File: src/rtl/icache_pkg.sv
// -----------------------------------------------------------------------------
// icache_pkg
// Shared CPU types used by the instruction cache: the 32-bit word type, the
// cache FSM state encoding, and the frame/address structs for the default
// 16-frame geometry.
// No ports (package).
// -----------------------------------------------------------------------------
package icache_pkg;

  typedef logic [31:0] word_t;

  // Default cache geometry.
  localparam int ICACHE_NSETS = 16;
  localparam int ICACHE_IDX   = $clog2(ICACHE_NSETS);
  localparam int ICACHE_TAGW  = 30 - ICACHE_IDX;

  typedef enum logic {
    IDLE = 1'b0,
    FILL = 1'b1
  } icache_state_t;

  // One cache frame: a single instruction word plus its tag and valid bit.
  typedef struct packed {
    logic                   valid;
    logic [ICACHE_TAGW-1:0] tag;
    word_t                  data;
  } icache_frame_t;

  // Fetch address viewed as {tag, index, byte offset}.
  typedef struct packed {
    logic [ICACHE_TAGW-1:0] tag;
    logic [ICACHE_IDX-1:0]  idx;
    logic [1:0]             bytoff;
  } icachef_t;

endpackage

File: src/rtl/icache_if.sv
// -----------------------------------------------------------------------------
// icache_if
// Instruction half of the datapath/cache and cache/memory-controller buses.
//   imemREN  : datapath fetch request
//   imemaddr : fetch byte address
//   imemload : instruction word returned on a hit (0 otherwise)
//   ihit     : fetch hit this cycle
//   iREN     : read request to the memory controller
//   iaddr    : word-aligned fill address
//   iload    : fill data from the memory controller
//   iwait    : memory controller busy
// Modports:
//   slave  - the cache itself
//   master - the surrounding environment (datapath fetch + memory controller)
// -----------------------------------------------------------------------------
interface icache_if;
  import icache_pkg::*;

  logic  imemREN;
  word_t imemaddr;
  word_t imemload;
  logic  ihit;
  logic  iREN;
  word_t iaddr;
  word_t iload;
  logic  iwait;

  modport slave (
    input  imemREN, imemaddr, iload, iwait,
    output imemload, ihit, iREN, iaddr
  );

  modport master (
    output imemREN, imemaddr, iload, iwait,
    input  imemload, ihit, iREN, iaddr
  );

endinterface

File: src/rtl/icache.sv
// -----------------------------------------------------------------------------
// icache
// Direct-mapped, read-only instruction cache with one-word frames. Hits return
// the instruction combinationally in the same cycle; a miss drops ihit and runs
// a single-word fill from the memory controller, after which the fetch is
// looked up again and hits.
// Parameters:
//   NSETS : number of frames (power of two, >= 2)
// Ports:
//   CLK   : clock, rising edge
//   RST   : synchronous active-high reset
//   bus   : icache_if.slave (fetch port + memory-controller instruction port)
// -----------------------------------------------------------------------------
module icache
  import icache_pkg::*;
#(
  parameter int NSETS = ICACHE_NSETS
) (
  input  logic     CLK,
  input  logic     RST,
  icache_if.slave  bus
);

  localparam int IDX  = $clog2(NSETS);
  localparam int TAGW = 30 - IDX;

  // Same layout as icache_frame_t / icachef_t, sized for this instance's NSETS.
  typedef struct packed {
    logic            valid;
    logic [TAGW-1:0] tag;
    word_t           data;
  } frame_t;

  typedef struct packed {
    logic [TAGW-1:0] tag;
    logic [IDX-1:0]  idx;
    logic [1:0]      bytoff;
  } addr_t;

  frame_t          r_frames [NSETS];
  icache_state_t   r_state;
  icache_state_t   w_next_state;
  logic [TAGW-1:0] r_miss_tag;
  logic [IDX-1:0]  r_miss_idx;

  addr_t  w_addr;
  frame_t w_frame;
  logic   w_lookup_hit;
  logic   w_miss_start;
  logic   w_fill_done;
  logic   w_unused_bytoff;

  assign w_addr          = addr_t'(bus.imemaddr);
  assign w_frame         = r_frames[w_addr.idx];
  assign w_lookup_hit    = w_frame.valid && (w_frame.tag == w_addr.tag);
  // Instruction fetches are word-granular; the byte offset carries no information.
  assign w_unused_bytoff = ^w_addr.bytoff;

  // Next-state logic and all bus outputs.
  // NOTE: every output gets a default before the case so no path leaves one
  // unassigned, which would otherwise infer a latch.
  always_comb begin
    w_next_state = r_state;
    w_miss_start = 1'b0;
    w_fill_done  = 1'b0;
    bus.ihit     = 1'b0;
    bus.imemload = '0;
    bus.iREN     = 1'b0;
    bus.iaddr    = '0;

    unique case (r_state)
      IDLE: begin
        if (bus.imemREN) begin
          if (w_lookup_hit) begin
            bus.ihit     = 1'b1;
            bus.imemload = w_frame.data;
          end else begin
            w_miss_start = 1'b1;
            w_next_state = FILL;
          end
        end
      end

      FILL: begin
        // The fill targets the latched miss address, so a branch redirect on
        // imemaddr during FILL does not disturb iaddr or the frame written.
        bus.iREN  = 1'b1;
        bus.iaddr = {r_miss_tag, r_miss_idx, 2'b00};
        if (!bus.iwait) begin
          w_fill_done  = 1'b1;
          w_next_state = IDLE;
        end
      end

      default: w_next_state = IDLE;
    endcase
  end

  // Frame array, FSM state and miss register.
  // NOTE: state is updated with non-blocking assignments so every register
  // samples the pre-edge values, independent of statement order.
  always_ff @(posedge CLK) begin
    if (RST) begin
      r_state    <= IDLE;
      r_miss_tag <= '0;
      r_miss_idx <= '0;
      // NOTE: only the valid bits are cleared; tag and data are don't-care
      // while invalid, so the storage arrays carry no reset.
      for (int i = 0; i < NSETS; i++) begin
        r_frames[i].valid <= 1'b0;
      end
    end else begin
      r_state <= w_next_state;
      if (w_miss_start) begin
        r_miss_tag <= w_addr.tag;
        r_miss_idx <= w_addr.idx;
      end
      // A fill unconditionally overwrites its frame (silent eviction).
      if (w_fill_done) begin
        r_frames[r_miss_idx] <= '{valid: 1'b1, tag: r_miss_tag, data: bus.iload};
      end
    end
  end

endmodule

File: src/flat_wrapper.sv
// flat-port wrapper written by rule: the top's interface ports become plain ports
module icache_flat import icache_pkg::*;
#(
  parameter int NSETS = ICACHE_NSETS
)
  (CLK, RST, bus_imemREN, bus_imemaddr, bus_iload, bus_iwait, bus_imemload, bus_ihit, bus_iREN, bus_iaddr);
  icache_if bus_i ();
  input  logic CLK;
  input  logic RST;
  input wire logic [$bits(bus_i.imemREN)-1:0] bus_imemREN;
  input wire logic [$bits(bus_i.imemaddr)-1:0] bus_imemaddr;
  input wire logic [$bits(bus_i.iload)-1:0] bus_iload;
  input wire logic [$bits(bus_i.iwait)-1:0] bus_iwait;
  output wire logic [$bits(bus_i.imemload)-1:0] bus_imemload;
  output wire logic [$bits(bus_i.ihit)-1:0] bus_ihit;
  output wire logic [$bits(bus_i.iREN)-1:0] bus_iREN;
  output wire logic [$bits(bus_i.iaddr)-1:0] bus_iaddr;
  assign bus_i.imemREN = bus_imemREN;
  assign bus_i.imemaddr = bus_imemaddr;
  assign bus_i.iload = bus_iload;
  assign bus_i.iwait = bus_iwait;
  assign bus_imemload = bus_i.imemload;
  assign bus_ihit = bus_i.ihit;
  assign bus_iREN = bus_i.iREN;
  assign bus_iaddr = bus_i.iaddr;
  icache #(.NSETS(NSETS)) u_core (.CLK(CLK), .RST(RST), .bus(bus_i));
endmodule
File: config.mk
export PLATFORM = asap7
export DESIGN_NAME = icache_flat
export DESIGN_NICKNAME = d
export VERILOG_FILES = /design/src/rtl/icache_pkg.sv /design/src/rtl/icache_if.sv /design/src/rtl/icache.sv /design/src/flat_wrapper.sv
export SDC_FILE = /design/constraint.sdc
export NUM_CORES = 1
export LEC_CHECK = 0
export BUFFER_PORTS_ARGS = -buffer_cell BUFx2_ASAP7_75t_R
export CAP_MARGIN = 15
export CELL_PAD_IN_SITES_DETAIL_PLACEMENT = 0
export CELL_PAD_IN_SITES_GLOBAL_PLACEMENT = 1
export CORE_MARGIN = 1.5
export CORE_UTILIZATION = 50
export CORNER = TC
export DETAILED_ROUTE_END_ITERATION = 12
export GPL_TIMING_DRIVEN = 0
export HOLD_SLACK_MARGIN = 12.0
export PLACE_DENSITY = 0.84
export SETUP_SLACK_MARGIN = 15.0
export SYNTH_ARGS = -nofsm -noshare
export SYNTH_HDL_FRONTEND = slang
export SYNTH_SLANG_ARGS = --single-unit
File: constraint.sdc
# times in ps, capacitances in fF
create_clock -name CLK -period 820 [get_ports CLK]
set_input_delay 41 -clock CLK [delete_from_list [all_inputs] [get_ports CLK]]
set_output_delay 41 -clock CLK [all_outputs]
set_load 2 [all_outputs]
## After elaboration in Yosys (flattened, before gate mapping)

Memory sizes are Yosys's and may differ from the RTL's.
Cells that the tools add are included.

- Bits in registers: 31
- Bits in writable memories: 944
- Output and inout port bits: 66
- Memories: 1

Memory list:

| memory | depth | bits a word | read ports | clocked after memory_dff | wr ports | line | text |
|---|---|---|---|---|---|---|---|
| u_core.r_frames | 16 | 59 | 1 | 0 | 16 | icache.sv:40 | `frame_t r_frames [NSETS];` |

- Equality and inequality tests: 1
- Multiplexer cells: 23
- Bitwise logic cells: 1
- Reduce and logical (&&, ||, !) cells: 2

Operators with widths:

| kind | number |
|---|---|
| $mux 32 | 4 |
| $mux 59 | 1 |
| $reduce_or 59->1 | 1 |
| $eq 26x26->1 | 1 |
| $mux 1 | 15 |
| $mux 4 | 1 |
| $mux 2 | 1 |
| $pmux 1 s2 | 1 |
| $logic_and 1x1->1 | 1 |
| $not 1->1 | 1 |

## Longest topological paths before layout

- Word-level depth: 7
- Depth in mapped cells: 13

## Worst setup path after synthesis

OpenSTA, ideal clock, no wires.

- Path type: input port to output port
- Start point: input bus_imemaddr[3]
- End point: output bus_imemload[10]
- Data arrival time: 403.9 ps
- Slack: 375.1 ps
- Stages: 13
- Path buffers: 4
- Cells stage by stage: BUFx6f -> INVx2 -> BUFx3 -> AND2x2 -> BUFx3 -> OA211x2 -> OR4x1 -> NAND3x1 -> AND4x1 -> AND5x1 -> AND5x2 -> BUFx4f -> OA21x2

- Word-level cells in the longest chain between the ends: 6

RTL lines:

| element | line | text |
|---|---|---|
| start: declaration | flat_wrapper.sv:11 | `input wire logic [$bits(bus_i.imemaddr)-1:0] bus_imemaddr;` |
| $mem_v2 16x59 * | n/a |  |
| $eq 26x26->1 | icache.sv:55 | `assign w_lookup_hit = w_frame.valid && (w_frame.tag == w_addr.tag);` |
| $logic_and 1x1->1 | icache.sv:55 |  |
| $mux 32 * | icache.sv:74 | `if (w_lookup_hit) begin` |
| $mux 32 * | icache.sv:73 | `if (bus.imemREN) begin` |
| $mux 32 * | icache.sv:71 | `unique case (r_state)` |
| end: declaration | flat_wrapper.sv:14 | `output wire logic [$bits(bus_i.imemload)-1:0] bus_imemload;` |

Mark *: on every way between the ends. The rest lies on a longest branch, timed or not.

## Worst setup path in the final report

- Start point: input bus_imemaddr[4]
- End point: output bus_imemload[12]

The elaborated chain is that of the path after synthesis.

==> run_results.csv <==
group,metric,value,unit
outcome,status,"finished, final reports clean",
routing,drt_iter0_drc,1424,
sta,maxSlewViolCount,0,
global_route,grt_pass1_vias,46488,
yosys,syn_area_per_cell,0.126,um^2
floorplanning,die_height,40.2,um
floorplanning,start_util,50.4,%
sta,tns,0,ps
yosys,async_flop_share,0,%
routing,dr_total_vias,55327,
cts,cts_tree,"built",
floorplanning,rows,137,
placement,hpwl,17.2,mm
power_and_ir_drop,p_leak,706,nW
sta,period_needed,637,ps
cts,clockRootBuffer,"BUFx8",
placement,placed_cell_area,711,um^2
cts,insertion_delay,119,ps
cts,clkTransAtPathRegs,21,ps
job,maxCapViolCount,0,
worst_setup_path,crit_arrival,596,ps
floorplanning,num_io_pins,134,
yosys,synthCells,5482,
global_route,grt_max_degree,25,
yosys,yosys-top-cells-count,"DFFHQNx1, AO21x1, NAND2x1",
worst_setup_path,worst-path-max-fanout,10,
final_layout,final_layout_size_suffix_gt1_share,33.6,%
sta,hold_viol_final,0,
cts,ctsResizeCount,0,
yosys,ys_ff_latch,975,
cts,clock_path_buffers,3,
cts,htree_num_levels,2,
worst_setup_path,cp-start-kind,"input pin",
yosys,yosysWarnings,1,
routing,drt_wl_total,23.7,mm
routing,detail-route-antenna-nets,0,
cts,cts_sinks,975,
sta,finalCritPeriodShare,77.7,%
yosys,synth_area,692,um^2
routing,post_drt_wl_per_cell,3.78,um
global_route,grt.overflow.total,0,
floorplanning,dieArea,0.00162,mm^2
final_layout,n_antenna_cell,0,
routing,drc,0,
sta,maxSlewHeadroom,50.8,%
worst_setup_path,crit_type,"input pin to output port",
global_route,grt_util_all_layers,16.9,%
yosys,synthFlopType,"DFFHQNx1",
yosys,seq_area_frac_synth,41.1,%
worst_setup_path,required,779,ps
placement,gp_congestion,0.662,
global_route,grt_pass1_wl,32.1,mm
final_layout,final_nets,5962,
floorplanning,die_width,40.2,um
final_layout,final_cell_area,753,um^2
floorplanning,coreArea,0.00137,mm^2
routing,vias_per_cell,8.82,
yosys,synth_top_cell_area_share,41.1,%
cts,numCtsBuffers,54,
sta,rsz0062_at_grt,"no",
placement,io_buffers,123,
worst_setup_path,cp-end-kind,"output port",
sta,finalSetupViolCount,0,
worst_hold_path,hold_class,"input pin to flip-flop",
sta,max_freq,1570,MHz
sta,finClkSkew,17.1,ps
yosys,yosysTopAreaCell,"DFFHQNx1",
yosys,synthTopCellsByArea,"DFFHQNx1, AO21x1, OA211x2",
power_and_ir_drop,p_per_area,5020,mW/mm^2
yosys,synth_cell_types,41,
sta,tightest_slew,157,ps
power_and_ir_drop,ir_drop,3660,uV
yosys,yosysMostFrequentCell,"DFFHQNx1",
final_layout,area_growth,8.70,%
routing,dr.pass1.iters,5,
layout by cell type, fill, tap and decap left out, types with 6 or more instances in the layout:
cell,Yosys,final
DFFHQNx1,975,975
BUFx2,499,859
AO21x1,676,676
NAND2x1,506,506
INVx1,394,394
OA211x2,390,390
AND3x1,381,381
AND2x2,366,366
NOR2x1,364,364
AOI21x1,317,317
OA21x2,152,152
OR3x1,138,138
BUFx16f,0,49
AND4x1,44,44
AO22x1,36,36
AO211x2,35,35
OAI21x1,33,33
OR2x2,28,28
BUFx3,27,27
AOI22x1,17,17
BUFx4f,4,12
OR4x1,11,11
OA33x2,10,10
BUFx10,0,10
NAND3x1,9,9
AND5x1,9,9
AO33x2,8,8
BUFx6f,7,7
BUFx12f,6,6
NOR3x1,6,6
AOI211x1,6,6
OR5x1,6,6
BUFx24,0,6
where the power goes:
part / internal (mW) / switching [mW]
logic: 0.365 / 0.385
clock network: 0.590 / 0.532
registers: 1.78 / 0.128
per-layer routing:
metal | wire [um] | up-vias | part of all wire (%) | GRT usage [%]
M7 | 9 | - | 0.038 | 0
M6 | 14 | 4 | 0.059 | 0
M5 | 1090 | 16 | 4.6 | 4.85
M4 | 3340 | 525 | 14 | 5.25
M3 | 11600 | 4927 | 49 | 35.5
M2 | 7660 | 30553 | 32 | 36.4
M1 | - | 19302 | - | -
critical path: stages:
cell and delay, ps:
BUFx2 22, INVx2 35, BUFx2 49, BUFx2 49
BUFx2 53, OA21x2 32, OAI21x1 14, NAND3x1 26
AND4x1 50, AND5x1 48, AND5x2 61, BUFx4f 40
OA21x2 26, BUFx2 20
final cells by class:
type	count	area [um^2]
fillers	7343	622
multi-input cells	3566	349
flip-flops and latches	975	284
plain buffers	543	41.8
repair buffers	355	25.9
clock buffers	83	22.6
inverters	397	17.4
well taps	343	10.0
clock inverters	12	1.78
tie cells	2	0.0875
through the flow:
stage	utilization [%]	hold slack (ps)	power [mW]	instances	worst slack, ps
after floorplan	-	50.0	2.53	5483	375
after global placement	51.8	51.1	2.66	5949	207
after detailed placement	51.8	51.7	2.67	5949	209
after CTS	54.8	12.9	3.75	6274	198
after global routing	54.8	13.5	3.83	6276	181
final	54.8	20.0	3.78	6276	183
logic make-up (layout without fill, tap and decap cells):
kind of cell | count (synthesis) | after routing | share of synthesized area (%)
other | 1 | 2 | 0.00632
flip-flops | 975 | 975 | 41.1
AND/OR/NAND/NOR | 1871 | 1871 | 24.0
XOR/XNOR | 7 | 7 | 0.162
AO/OA/AOI/OAI | 1688 | 1688 | 26.2
buffers and inverters | 940 | 1390 | 8.56
worst paths after layout:
| path | startpoint | to | slack (ps) | depth (start not counted) |
|---|---|---|---|---|
| setup / recovery | bus_imemaddr[4] | bus_imemload[12] | 183 | 14 |
| setup reg to reg | u_core.r_frames[5][43] | u_core.r_state | 356 | 12 |
| hold / removal | bus_iload[10] | u_core.r_frames[8][10] | 20 | 6 |
| hold reg to reg | u_core.r_frames[7][32] | u_core.r_frames[7][32] | 51 | 1 |
timing repair:
item                                   CTS  global route
setup buffers                            0             0
endpoints found under the hold margin  542             2
hold buffers                           230             2
sequential cells by signal, summed over array words and instances (netlist names):
signal             count
u_core.r_frames      944
u_core.r_miss_tag     26
u_core.r_miss_idx      4
u_core.r_state         1
No activity file was read; power rests on OpenSTA's default activity.
